==> src/rtl/sel_rs_pkg.sv <==
// sel_rs_pkg: entry layout and CDB wakeup helper shared by the SEL reservation station.
package sel_rs_pkg;

    localparam int TAGW = 4;

    typedef struct packed {
        logic                 valid;
        logic [7:0]           operand;
        logic [1:0][TAGW-1:0] tag;
        logic [1:0]           rdy;
        logic [1:0][7:0]      val;
        logic [7:0]           wbs;
        logic [7:0]           flags;
        logic [TAGW-1:0]      robid;
    } rs_entry_t;

    function automatic rs_entry_t wake(input rs_entry_t e, input logic cdb_valid,
                                       input logic [TAGW-1:0] cdb_id, input logic [7:0] cdb_val);
        rs_entry_t r;
        r = e;
        for (int s = 0; s < 2; s++) begin
            if (e.valid && cdb_valid && !e.rdy[s] && e.tag[s] == cdb_id) begin
                r.rdy[s] = 1'b1;
                r.val[s] = cdb_val;
            end
        end
        return r;
    endfunction

endpackage

==> src/rtl/sel_rs_picker.sv <==
// sel_rs_picker: lowest-index-first priority encoder giving a one-hot grant and its index.
module sel_rs_picker #(
    parameter  int DEPTH = 4,
    localparam int IW    = (DEPTH > 1) ? $clog2(DEPTH) : 1
) (
    input  logic [DEPTH-1:0] req,
    output logic [DEPTH-1:0] grant,
    output logic [IW-1:0]    idx,
    output logic             any
);

    always_comb begin
        grant = '0;
        idx   = '0;
        for (int i = DEPTH - 1; i >= 0; i--) begin
            if (req[i]) begin
                grant    = '0;
                grant[i] = 1'b1;
                idx      = IW'(i);
            end
        end
    end

    assign any = |req;

endmodule

==> src/rtl/sel_reservation_station.sv <==
// sel_reservation_station: collapsing-queue RS for the SEL FU, sources woken from the CDB.
// Define SEL_RS_CDB_FWD_EN to let a same-cycle CDB broadcast satisfy issue readiness.
module sel_reservation_station
    import sel_rs_pkg::*;
#(
    parameter  int DEPTH = 4,
    localparam int CW    = $clog2(DEPTH + 1),
    localparam int IW    = $clog2(DEPTH)
) (
    input  logic                 clk,
    input  logic                 rst,
    input  logic                 flush,
    input  logic                 disp_valid,
    output logic                 disp_ready,
    input  logic [7:0]           disp_operand,
    input  logic [1:0][TAGW-1:0] disp_tag,
    input  logic [1:0]           disp_rdy,
    input  logic [1:0][7:0]      disp_val,
    input  logic [7:0]           disp_wbs,
    input  logic [7:0]           disp_flags,
    input  logic [TAGW-1:0]      disp_robid,
    input  logic                 cdb_valid,
    input  logic [TAGW-1:0]      cdb_id,
    input  logic [7:0]           cdb_val,
    input  logic                 fu_busy,
    output logic                 issue_valid,
    output logic [7:0]           issue_operand,
    output logic [1:0][7:0]      issue_depvals,
    output logic [7:0]           issue_wbs,
    output logic [7:0]           issue_flags,
    output logic [TAGW-1:0]      issue_robid,
    output logic [CW-1:0]        count
);

    rs_entry_t        q   [DEPTH];
    rs_entry_t        nq  [DEPTH];
    rs_entry_t        w   [DEPTH+1];
    rs_entry_t        ent;
    logic [1:0]       fwd [DEPTH];
    logic [1:0]       srdy[DEPTH];
    logic [1:0][7:0]  sval[DEPTH];
    logic [CW-1:0]    cnt;
    logic [CW-1:0]    wpos;
    logic [DEPTH-1:0] ready;
    logic [DEPTH-1:0] grant;
    logic [IW-1:0]    idx;
    logic             any_ready;
    logic             issue;
    logic             accept;

    assign disp_ready  = cnt < CW'(DEPTH);
    assign accept      = disp_valid & disp_ready;
    assign issue       = any_ready & ~fu_busy;
    assign issue_valid = issue;
    assign count       = cnt;
    assign wpos        = cnt - CW'(issue);

    // Effective source state seen by issue; forwarding folds in the live CDB.
    always_comb begin
        for (int i = 0; i < DEPTH; i++) begin
            for (int s = 0; s < 2; s++) begin
`ifdef SEL_RS_CDB_FWD_EN
                fwd[i][s] = cdb_valid && !q[i].rdy[s] && q[i].tag[s] == cdb_id;
`else
                fwd[i][s] = 1'b0;
`endif
                srdy[i][s] = q[i].rdy[s] | fwd[i][s];
                sval[i][s] = fwd[i][s] ? cdb_val : q[i].val[s];
            end
            ready[i] = q[i].valid & (&srdy[i]);
        end
    end

    sel_rs_picker #(.DEPTH(DEPTH)) u_picker (
        .req   (ready),
        .grant (grant),
        .idx   (idx),
        .any   (any_ready)
    );

    always_comb begin
        issue_operand = '0;
        issue_depvals = '0;
        issue_wbs     = '0;
        issue_flags   = '0;
        issue_robid   = '0;
        for (int i = 0; i < DEPTH; i++) begin
            if (issue && grant[i]) begin
                issue_operand = q[i].operand;
                issue_depvals = sval[i];
                issue_wbs     = q[i].wbs;
                issue_flags   = q[i].flags;
                issue_robid   = q[i].robid;
            end
        end
    end

    // Immediate form pins source 1 ready; the CDB bypass covers a tag broadcast this cycle.
    assign ent = wake(rs_entry_t'{valid:   1'b1,
                                  operand: disp_operand,
                                  tag:     disp_tag,
                                  rdy:     disp_rdy | {disp_flags[1], 1'b0},
                                  val:     disp_val,
                                  wbs:     disp_wbs,
                                  flags:   disp_flags,
                                  robid:   disp_robid},
                      cdb_valid, cdb_id, cdb_val);

    // Wake every entry first, then collapse over the issued slot and append the dispatch.
    always_comb begin
        w[DEPTH] = '0;
        for (int i = 0; i < DEPTH; i++) w[i] = wake(q[i], cdb_valid, cdb_id, cdb_val);
        for (int i = 0; i < DEPTH; i++) begin
            nq[i] = (issue && IW'(i) >= idx) ? w[i+1] : w[i];
            if (accept && CW'(i) == wpos) nq[i] = ent;
        end
    end

    always_ff @(posedge clk) begin
        if (rst || flush) begin
            for (int i = 0; i < DEPTH; i++) q[i].valid <= 1'b0;
            cnt <= '0;
        end else begin
            q   <= nq;
            cnt <= cnt + CW'(accept) - CW'(issue);
        end
    end

endmodule

==> config.mk <==
export PLATFORM = ihp-sg13g2
export DESIGN_NAME = sel_reservation_station
export DESIGN_NICKNAME = d
export VERILOG_FILES = /design/src/rtl/sel_rs_pkg.sv /design/src/rtl/sel_rs_picker.sv /design/src/rtl/sel_reservation_station.sv
export SDC_FILE = /design/constraint.sdc
export NUM_CORES = 1
export LEC_CHECK = 0
export ABC_AREA = 1
export BUFFER_PORTS_ARGS = -buffer_cell sg13g2_buf_2
export CORE_UTILIZATION = 62
export DETAILED_ROUTE_END_ITERATION = 8
export PLACE_DENSITY = 0.83
export SLEW_MARGIN = 5
export SYNTH_ARGS = -nofsm -noshare
export SYNTH_HDL_FRONTEND = slang
export SYNTH_SLANG_ARGS = --single-unit
==> constraint.sdc <==
create_clock -name clk -period 2.2 [get_ports clk]
set_input_delay 0.44 -clock clk [delete_from_list [all_inputs] [get_ports clk]]
set_output_delay 0.44 -clock clk [all_outputs]
set_load 0.01 [all_outputs]
**Word-level counts from Yosys, hierarchy flattened**

Cells that the tools add are included.

- Logic and storage cells: 191
- Output and inout port bits: 49
- Input port bits: 72
- Register bits after elaboration: 223

- Equality and inequality tests: 13
- Mux-type cells: 56
- $lt $le $gt $ge: 4
- Bitwise operators: 9
- Reduce and logical (&&, ||, !) cells: 64
- Add/subtract/negate cells: 3

Operators by type and width:

| cell | count |
|---|---|
| two-way mux 55 bit | 8 |
| two-way mux 8 bit | 22 |
| two-way mux 16 bit | 4 |
| equality test 4 bit | 10 |
| logical AND 1 bit | 35 |
| two-way mux 4 bit | 8 |
| AND reduction 2 bit | 10 |
| zero test 1 bit | 10 |
| two-way mux 1 bit | 10 |
| two-way mux 2 bit | 4 |
| nonzero test 2 bit | 4 |
| AND 1 bit | 6 |
| equality test 2 x 3 -> 1 bit, first input constant | 2 |
| nonzero test 3 bit | 2 |
| subtractor 3 x 1 -> 3 bit | 2 |
| greater-or-equal comparator 1 x 2 -> 1 bit, first input constant | 2 |
| OR reduction 4 bit | 1 |
| adder 3 x 1 -> 3 bit | 1 |
| equality test 1 x 3 -> 1 bit, first input constant | 1 |
| zero test 3 bit | 1 |
| < comparator 3 bit, second input constant | 1 |
| greater-or-equal comparator 2 bit, first input constant | 1 |
| NOT 1 bit | 2 |
| bitwise OR 2 bit | 1 |
| logical OR 1 bit | 1 |

**Logic depth before layout (Yosys ltp)**

Gate-level depths: netlist of the first run.

- Depth in word-level cells: 11
- Mapped depth: 20
- Mapped depth without buffers: 13

**Hierarchy**

Synthesis of the first run repeated with hierarchy kept, for this count alone.

- Cells, all modules: 2022
- Area, all modules: 26804.2 µm²

Modules (own cells, without submodules):

| module | cells each | instances | area an instance (µm²) |
|---|---|---|---|
| sel_reservation_station | 2008 | 1 | 26702.6 |
| sel_rs_picker | 14 | 1 | 101.6 |

**Least setup slack after synthesis of the first run**

No wires, ideal clock.

- Kind: input-to-output
- From: in fu_busy
- To: out issue_depvals[11] (netlist bit)
- Stages: 12
- Slack: 381 ps
- Arrival time: 1379 ps
- Buffers on the path: 5
- Path through: inv_1 nand4_1 buf_1 nand3_1 buf_4 nand2_2 inv_4 buf_8 buf_2 buf_2 a22oi_1 nand2_1

RTL lines:

| what | line | text |
|---|---|---|
| from (decl) | sel_reservation_station.sv:25 | `input logic fu_busy,` |
| to (decl) | sel_reservation_station.sv:28 | `output logic [1:0][7:0] issue_depvals,` |

**Final worst setup path of the first run**

- From: reg q[201] (netlist bit)
- To: out issue_wbs[3]

- Cells in the longest elaborated chain, start to end: 9
- Elaborated cells between the ends (all ways): 13

RTL lines:

| what | line | text |
|---|---|---|
| from (decl) | sel_reservation_station.sv:35 | `rs_entry_t q [DEPTH];` |
| from (signal assigned) | sel_reservation_station.sv:124 | `q <= nq;` |
| AND reduction 2 bit * | sel_reservation_station.sv:70 | `ready[i] = q[i].valid & (&srdy[i]);` |
| AND 1 bit * | sel_reservation_station.sv:70 |  |
| OR reduction 4 bit | sel_rs_picker.sv:24 | `assign any = \|req;` |
| AND 1 bit | sel_reservation_station.sv:53 | `assign issue = any_ready & ~fu_busy;` |
| logical AND 1 bit | sel_reservation_station.sv:88 | `if (issue && grant[i]) begin` |
| two-way mux 8 bit (3 in series) | sel_reservation_station.sv:88 |  |
| two-way mux 8 bit * | sel_reservation_station.sv:88 |  |
| to (decl) | sel_reservation_station.sv:29 | `output logic [7:0] issue_wbs,` |

Mark *: on every way between the ends. The rest lies on a longest branch, timed or not.

==> results of run 1 <==
## layout by cell type (no fill, tap or decap), drive strengths merged
cell type | Yosys | layout
a21oi | 136 | 136
a221oi | 2 | 2
a22oi | 73 | 73
and3 | 1 | 1
buf | 190 | 430
dfrbpq | 223 | 223
inv | 61 | 62
nand2 | 1003 | 1003
nand2b | 30 | 30
nand3 | 199 | 199
nand4 | 29 | 29
nor2 | 146 | 146
nor2b | 40 | 40
nor3 | 4 | 4
nor4 | 6 | 6
o21ai | 34 | 34
tiehi | 1 | 223
xnor2 | 7 | 7
xor2 | 28 | 28
## routing by layer
layer	vias up	track usage [%]
Metal1	7978	-
Metal2	7189	36.0
Metal3	945	22.1
Metal4	24	1.26
Metal5	-	0
## cell families after synthesis
kind of cell / count (synthesis)
AOI/OAI and AO/OA: 245
xor gates and xnor gates: 35
buffers and inverters: 251
DFF: 223
other: 1
and+or+nand+nor: 1458
## worst paths after layout
path	startpoint	to	slack (ns)	cells after the start
hold reg to reg	q[214]	q[214]	0.29	2
setup / recovery	q[201]	issue_wbs[3]	0.1	10
setup reg to reg	q[164]	q[119]	0.16	16
hold / removal	q[214]	q[214]	0.29	2
## worst min-delay path, cell delays in order, from the launching register on
cell and delay (ns):
dfrbpq_1 0.18, nand2_2 0.04, nand2_1 0.04
## state kept, by name, indices dropped and copies added, names as in the netlist
name,flops
q,220
count,3
## where the power goes
group | total, mW | internal [mW] | switching, mW
registers | 6.32 | 6.08 | 0.242
logic | 1.05 | 0.407 | 0.644
clock network | 3.19 | 2.01 | 1.19
## metrics by stage
| stage | util [%] | power, mW | instances | hold WS [ns] | TNS (ns) |
|---|---|---|---|---|---|
| 6_report | 72.6 | 10.6 | 2676 | 0.293 | 0 |
| 5_1_grt | 72.6 | 10.9 | 2676 | 0.299 | 0 |
| 4_1_cts | 72.4 | 10.5 | 2671 | 0.295 | 0 |
| 3_5_place_dp | 69.2 | 7.37 | 2633 | 0.287 | -0.0866 |
| 3_3_place_gp | 69.1 | 7.32 | 2631 | 0.283 | 0 |
| 2_1_floorplan | - | 7.06 | 2435 | 0.270 | 0 |
## layout make-up
class | count | area (µm²) | area share, %
Timing Repair Buffer | 397 | 3420 | 10.7
Multi-Input combinational cell | 1738 | 14300 | 44.6
Clock inverter | 1 | 5.44 | 0.0170
Sequential cell | 223 | 10900 | 34.1
Clock buffer | 33 | 1390 | 4.34
Inverter | 61 | 392 | 1.22
Tie cell | 223 | 1620 | 5.06
## repair_timing
item,in CTS,in global routing
endpoints found under the setup margin,37,52
pin swaps,2,4
endpoints found under the hold margin,0,0
gates resized for setup,3,11
setup buffers,4,5
hold buffers,0,0
==> qor.csv, run 1 <==
stage,metric,value,unit
placed_design,port_buffers,120,
logic_synthesis,synthTopCellsByArea,"dfrbpq_1 (39%), nand2_1 (25%), nand3_1 (6.4%)",
critical_path,crit_type,flip-flop to output port,
sta,fin_ws,0.0968,ns
die,num_io_pins,121,
logic_synthesis,ys_types,29,
sta,relSlewSlack,87.7,%
cells_and_area,syn2layout_area_growth,13.9,%
critical_path,crit_fanout,8,
pwr,ir_drop,11.2,mV
clock_network,cts_tree,done,
grt,grt_pass1_wl,105,mm
cells_and_area,diodes,0,
detailed_routing,drt-total-wl,68.5,mm
detailed_routing,highest_layer,Metal5,
logic_synthesis,ys_seq_area_share,38.9,%
placed_design,gp_congestion,0.538,
critical_path,setup.worst_path.end_class,output port,
logic_synthesis,synth_top_area_share,38.9,%
pwr,power_density,330,nW/µm²
sta,worst_slew_pin_slew,0.307,ns
logic_synthesis,synth_compound_area_share,8.45,%
detailed_routing,wl_per_cell,25.6,µm
clock_network,clkTransAtPathRegs,0.03,ns
sta,worst_clock_skew,0.00859,ns
detailed_routing,routed_via_density,6.03,
detailed_routing,dr_wl_metal3,29.1,mm
die,core,44100,µm²
sta,finalHoldViolCount,0,
logic_synthesis,synth_cells,2213,
logic_synthesis,muxShareOfSynthArea,0,%
job,maxCapViolCount,0,
logic_synthesis,synth_area,28100,µm²
logic_synthesis,ys_top_cells_by_count,"nand2_1 (962), dfrbpq_1 (223), nand3_1 (199)",
logic_synthesis,synth_top_flop_cell,dfrbpq_1,
critical_path,crit_top_cell,buf_2,
critical_path,cpLargestDelayFamily,buffers and inverters,
detailed_routing,wl_metal4,7.07,mm
cells_and_area,drive_gt1_share,9.83,%
sta,rsz0062_at_grt,no,
detailed_routing,firstDrtPassIters,6,
sta,slew_violations,0,
grt,antenna_found_initial,0,
clock_network,cts_buffers,33,
logic_synthesis,synth_simple_gate_area_share,40.4,%
logic_synthesis,synth_warnings,1,
die,initial_core_util,63.7,%
clock_network,h-tree-depth,2,
outcome,status,"complete, no violations",
clock_network,clock-root-buffer,buf_8,
pwr,p_leak,906,nW
sta,min_period_over_period,95.6,%
grt,grt_start_max_net_pins,9,
cells_and_area,fin_area,32000,µm²
logic_synthesis,synth_xor_area_share,1.81,%
logic_synthesis,postSynthAreaPerCell,12.7,µm²
die,die_w,248,µm
logic_synthesis,synth_comb_area_leader,simple AND/OR/NAND/NOR gates,
die,rows,55,
detailed_routing,remaining_drc_errors,0,
critical_path,worstPathCellList,nand3_1 -> buf_4 -> buf_1 -> nand3_1 -> nor2_2 -> buf_2 -> buf_2 -> nand2_1 -> nand4_1 -> buf_2,
placed_design,dpl_cell_area,30500,µm²
logic_synthesis,yosysMostFrequentCell,nand2_1,
critical_path,crit_arrival,1.66,ns
grt,grt_pass1_vias,15200,
critical_path,cp_slowest_cell,dfrbpq_1,
critical_path,slowest_delay,0.19,ns
sta,drv_fanout,0,
placed_design,dp_hpwl,54.6,mm
cells_and_area,nFillCells,2254,
detailed_routing,ant_nets,0,
logic_synthesis,synth_top_area_cell,dfrbpq_1,
min_path,hold_path_class,flip-flop to flip-flop,
sta,min_period,2.10,ns
grt,grt_overflow,0,
critical_path,crit_buf_inv,5,
die,die_area,61400,µm²
clock_network,clk_latency,0.31,ns
sta,fmax,0.475,GHz
placed_design,place_ws,-0.0175,ns
clock_network,clock_path_buffers,3,
critical_path,required,1.76,ns
detailed_routing,vias,16100,
cells_and_area,fin_nets,2749,
sta,report.final.setup_viol,0,
clock_network,clock_sinks,223,
grt,track_usage,14.4,%
detailed_routing,wl_metal2,32.2,mm
logic_synthesis,ys_ff_latch,223,
die,taps,0,
die,die_height,248,µm
critical_path,setup.worst_path.start_class,flip-flop,
detailed_routing,drt-initial-drc-count,1373,
Power figures use the tool's default switching activity.
==> run 2, diff against run 1 <==
--- a/config.mk
+++ b/config.mk
@@ -8,4 +8,5 @@
 export ABC_AREA = 1
 export BUFFER_PORTS_ARGS = -buffer_cell sg13g2_buf_2
+export CORE_ASPECT_RATIO = 0.7
 export CORE_UTILIZATION = 62
 export DETAILED_ROUTE_END_ITERATION = 8
==> constraint.sdc (replaced) <==
create_clock -name clk -period 2.2 [get_ports clk]
set_input_delay 0.44 -clock clk [delete_from_list [all_inputs] [get_ports clk]]
set_output_delay 0.44 -clock clk [all_outputs]
set_load 0.05 [all_outputs]
==> qor.csv, run 2 (synthesis gave the netlist of run 1 again) <==
stage,metric,value,unit
outcome,status,"complete, no violations",
grt,grt_pass1_wl,107,mm
pwr,ir_drop,11.8,mV
pwr,pwr-share-clk,30.2,%
sta,slew_violations,0,
die,die_w,289,µm
sta,worst_slew_pin_slew,0.347,ns
sta,finalHoldViolCount,0,
cells_and_area,final_common_cell,nand2_1,
clock_network,cts_tree,done,
pwr,power_density,329,nW/µm²
clock_network,cts_buffers,33,
cells_and_area,largest_register_ffs,220,
die,taps,0,
grt,antenna_found_initial,0,
pwr,internal_power,8.50,mW
clock_network,clk_latency,0.31,ns
critical_path,required,1.76,ns
critical_path,rr_worst_depth,13,
grt,track_usage,14.7,%
sta,setup_tns,0,ns
critical_path,setup.worst_path.end_class,output port,
pwr,p_leak,908,nW
die,num_io_pins,121,
pwr,power.switching,2.10,mW
critical_path,slowest_delay,0.20,ns
clock_network,h-tree-depth,2,
placed_design,gp_congestion,0.559,
detailed_routing,drt-initial-drc-count,1339,
clock_network,clock-root-buffer,buf_8,
grt,grt_pass1_vias,15600,
cells_and_area,layout_common_cells,"nand2_1 (962), tiehi (223), dfrbpq_1 (218), buf_1 (204), nand3_1 (199)",
critical_path,crit_end,issue_depvals[2],
detailed_routing,firstDrtPassIters,5,
detailed_routing,routed_via_density,6.02,
clock_network,clkTransAtPathRegs,0.03,ns
pwr,sw_frac_of_total,19.8,%
clock_network,hold_buffers,0,
critical_path,worstPathCellList,nand3_1 -> nand2_2 -> nand2_2 -> nand3_1 -> nand2_2 -> inv_4 -> buf_1 -> a22oi_1 -> nand2_1 -> buf_2,
grt,grt_overflow,0,
critical_path,crit_fanout,7,
die,die_height,213,µm
sta,min_period_over_period,97.4,%
critical_path,crit_start,q[164],
die,core,44200,µm²
detailed_routing,wl_per_cell,26.3,µm
critical_path,rr_endpoint,q[35],
sta,drv_fanout,0,
sta,report.final.setup_viol,0,
pwr,power,10.6,mW
clock_network,clock_path_buffers,3,
detailed_routing,vias,16100,
placed_design,dp_hpwl,55.5,mm
die,initial_core_util,63.6,%
sta,fmax,0.467,GHz
placed_design,dp.cells,2637,
pwr,power_frac_comb,10.2,%
cells_and_area,syn2layout_area_growth,14.8,%
sta,relSlewSlack,86.2,%
critical_path,setup.worst_path.start_class,flip-flop,
job,maxCapViolCount,0,
die,die_area,61700,µm²
critical_path,crit_arrival,1.70,ns
critical_path,r2r-start,q[164],
grt,grt_start_max_net_pins,9,
placed_design,place_ws,-0.114,ns
critical_path,reg2reg_setup_slack,0.11,ns
cells_and_area,diodes,0,
die,rows,46,
detailed_routing,remaining_drc_errors,0,
detailed_routing,drt-total-wl,70.4,mm
cells_and_area,drive_gt1_share,10.7,%
pwr,pwr-share-seq,59.7,%
clock_network,clock_sinks,223,
detailed_routing,ant_nets,0,
sta,worst_clock_skew,0.0119,ns
sta,fin_ws,0.0581,ns
cells_and_area,fin_cells,2680,
placed_design,port_buffers,120,
critical_path,crit_top_cell,nand2_2,
sta,min_period,2.14,ns
critical_path,cp_slowest_cell,dfrbpq_2,
cells_and_area,fin_nets,2753,
cells_and_area,largest_register,q,
critical_path,crit_type,flip-flop to output port,
min_path,hold_path_class,flip-flop to flip-flop,
run 2: power by group through the flow:
stage / Sequential (mW) / Combinational, mW / Clock [mW]
floorplan: 6.26 / 0.799 / 0
global placement: 6.35 / 0.994 / 0
detailed placement: 6.36 / 1.03 / 0
CTS: 6.31 / 1.04 / 3.20
global route: 6.35 / 1.20 / 3.34
finish: 6.33 / 1.08 / 3.20
run 2: per-stage QoR:
step / hold WS (ns) / utilization (%) / cell area [µm²]
floorplan: 0.270 / - / 29700
global placement: 0.283 / 69.4 / 30700
detailed placement: 0.287 / 69.4 / 30700
CTS: 0.295 / 72.7 / 32100
global route: 0.311 / 73.0 / 32200
finish: 0.292 / 73.0 / 32200
run 2: worst min path at each step:
stage | startpoint | endpoint | slack, ns | cells past startpoint
5_1_grt | q[171] | q[171] | 0.31 | 2
2_1_floorplan | q[211] | q[211] | 0.27 | 2
3_3_place_gp | q[184] | q[184] | 0.28 | 2
6_report | q[174] | q[174] | 0.29 | 2
4_1_cts | q[171] | q[171] | 0.29 | 2
3_5_place_dp | q[171] | q[171] | 0.29 | 2
run 2: repair_timing:
action                                 CTS  global route
resized for setup                        9            17
endpoints found under the hold margin    0             0
pin swaps                                2             6
setup buffers                            3             6
setup endpoints to repair               33           121
run 2: critical path: cells and delay by family (launching register included):
kind	cells	cell delay (ns)
buffers and inverters	3	0.44
AND/OR/NAND/NOR	6	0.62
AO/OA/AOI/OAI	1	0.12
flip-flops	1	0.20
run 2: layout make-up:
cell class	instances	area [µm²]
multi-input cells	1738	14300
fillers	2206	11900
flip-flops and latches	223	10900
repair buffers	401	3640
tie cells	223	1620
clock buffers	33	1390
inverters	61	392
clock inverters	1	5.44
run 2: metal layers:
layer | vias to the layer above | track usage, % | routed length (µm)
Metal1 | 7958 | - | -
Metal2 | 7219 | 32.8 | 30700
Metal3 | 913 | 25.6 | 33900
Metal4 | 49 | 0.731 | 5200
Metal5 | - | 0.238 | 644
==> run 3, diff against run 2 <==
- CORE_ASPECT_RATIO: 0.7 -> 2
- CTS_BUF_LIST: not set -> sg13g2_buf_16
==> qor.csv, run 3 (synthesis gave the netlist of run 1 again) <==
stage,metric,value,unit
outcome,status,"complete, no violations",
cells_and_area,drive_gt1_share,10.5,%
die,initial_core_util,62.6,%
sta,worst_clock_skew,0.00578,ns
sta,setup_tns,0,ns
clock_network,clock-root-buffer,buf_16,
clock_network,clk_latency,0.25,ns
sta,finalHoldViolCount,0,
grt,grt_start_max_net_pins,9,
detailed_routing,drt-total-wl,71.8,mm
grt,grt_pass1_vias,15000,
min_path,hold_path_class,flip-flop to flip-flop,
detailed_routing,firstDrtPassIters,5,
sta,fmax,0.470,GHz
critical_path,crit_type,primary input to output port,
pwr,power_density,334,nW/µm²
placed_design,dp.cells,2632,
cells_and_area,diodes,0,
critical_path,required,1.76,ns
detailed_routing,remaining_drc_errors,0,
placed_design,dpl_cell_area,30500,µm²
detailed_routing,wl_per_cell,26.8,µm
grt,track_usage,15.0,%
pwr,p_leak,943,nW
cells_and_area,fin_area,32300,µm²
detailed_routing,wl_metal4,11.5,mm
cells_and_area,largest_register_ffs,220,
detailed_routing,wl_metal2,35.2,mm
grt,grt_pass1_wl,107,mm
sta,fin_hold_ws,0.293,ns
job,maxCapViolCount,0,
die,die_height,336,µm
sta,drv_fanout,0,
sta,min_period_over_period,96.7,%
sta,worst_slew_pin_slew,0.411,ns
cells_and_area,layout_common_cells,"nand2_1 (962), tiehi (223), dfrbpq_1 (217), buf_1 (205), nand3_1 (199)",
detailed_routing,highest_layer,Metal5,
sta,report.final.setup_viol,0,
sta,fin_ws,0.0733,ns
detailed_routing,routed_via_density,6.26,
die,die_area,62300,µm²
critical_path,crit_fanout,7,
placed_design,dp_hpwl,57.0,mm
detailed_routing,ant_nets,0,
sta,rsz0062_at_grt,yes,
cells_and_area,fin_nets,2747,
die,core,44900,µm²
die,rows,79,
pwr,ir_drop,8.12,mV
clock_network,cts_tree,done,
die,num_io_pins,121,
cells_and_area,syn2layout_area_growth,14.9,%
cells_and_area,final_util,71.9,%
detailed_routing,vias,16700,
die,die_w,186,µm
grt,antenna_found_initial,0,
critical_path,crit_arrival,1.69,ns
die,taps,0,
clock_network,clock_path_buffers,3,
critical_path,setup.worst_path.start_class,primary input,
critical_path,setup.worst_path.end_class,output port,
detailed_routing,drt-initial-drc-count,1658,
sta,relSlewSlack,83.6,%
cells_and_area,largest_register,q,
clock_network,cts_buffers,33,
sta,min_period,2.13,ns
sta,slew_violations,0,
placed_design,place_ws,-0.136,ns
clock_network,clkTransAtPathRegs,0.02,ns
detailed_routing,dr_wl_metal3,25.0,mm
cells_and_area,fin_cells,2674,
placed_design,port_buffers,120,
clock_network,h-tree-depth,2,
grt,grt_overflow,0,
pwr,power,10.8,mW
cells_and_area,final_common_cell,nand2_1,
clock_network,clock_sinks,223,
placed_design,gp_congestion,0.557,
==> run 3: cell types whose count changed in the layout (fill, tap and decap cells not counted) <==
cell,before,now
nand2b_1,30,29
buf_4,28,20
buf_1,204,205
dfrbpq_1,218,217
inv_8,2,3
buf_16,28,33
nand2b_2,0,1
buf_8,20,16
dfrbpq_2,5,6
inv_1,58,57
==> run 3: timing repair <==
item / CTS / global route
setup buffers: 2 / 6
cloned: 0 / 0
endpoints found under the setup margin: 34 / 107
gates resized for setup: 6 / 32
hold buffers: 0 / 0
pin swaps: 1 / 8
==> run 3: critical path, stage by stage <==
cell and delay, ns:
buf_2 0.08, inv_4 0.04, nand4_1 0.21, nand3_1 0.16, nand2_2 0.14, inv_8 0.07, buf_1 0.20, a22oi_1 0.12
nand2_1 0.07, buf_2 0.15
==> run 3: layout make-up <==
cell class	count	area (µm²)
Multi-Input combinational cell	1738	14300
Tie cell	223	1620
Inverter	61	405
Clock buffer	33	1500
Sequential cell	223	10900
Fill cell	2276	12600
Timing Repair Buffer	395	3550
Clock inverter	1	5.44
==> run 3: final timing paths <==
path	startpoint	end	slack (ns)	cells after the start
worst max-delay path	fu_busy	issue_depvals[14]	0.07	10
worst min-delay path	q[177]	q[177]	0.29	2
worst max register to register	q[147]	q[29]	0.14	13
worst min register to register	q[177]	q[177]	0.29	2
==> run 3: where the power goes <==
| group | internal, mW | switching (mW) |
|---|---|---|
| registers | 6.08 | 0.235 |
| logic | 0.409 | 0.647 |
| clock network | 2.18 | 1.21 |
| total | 8.68 | 2.09 |
==> run 3: routing by layer <==
metal / GRT usage [%] / vias up
Metal1: - / 7980
Metal2: 40.6 / 7430
Metal3: 18.1 / 1304
Metal4: 4.08 / 20
Metal5: 0 / -
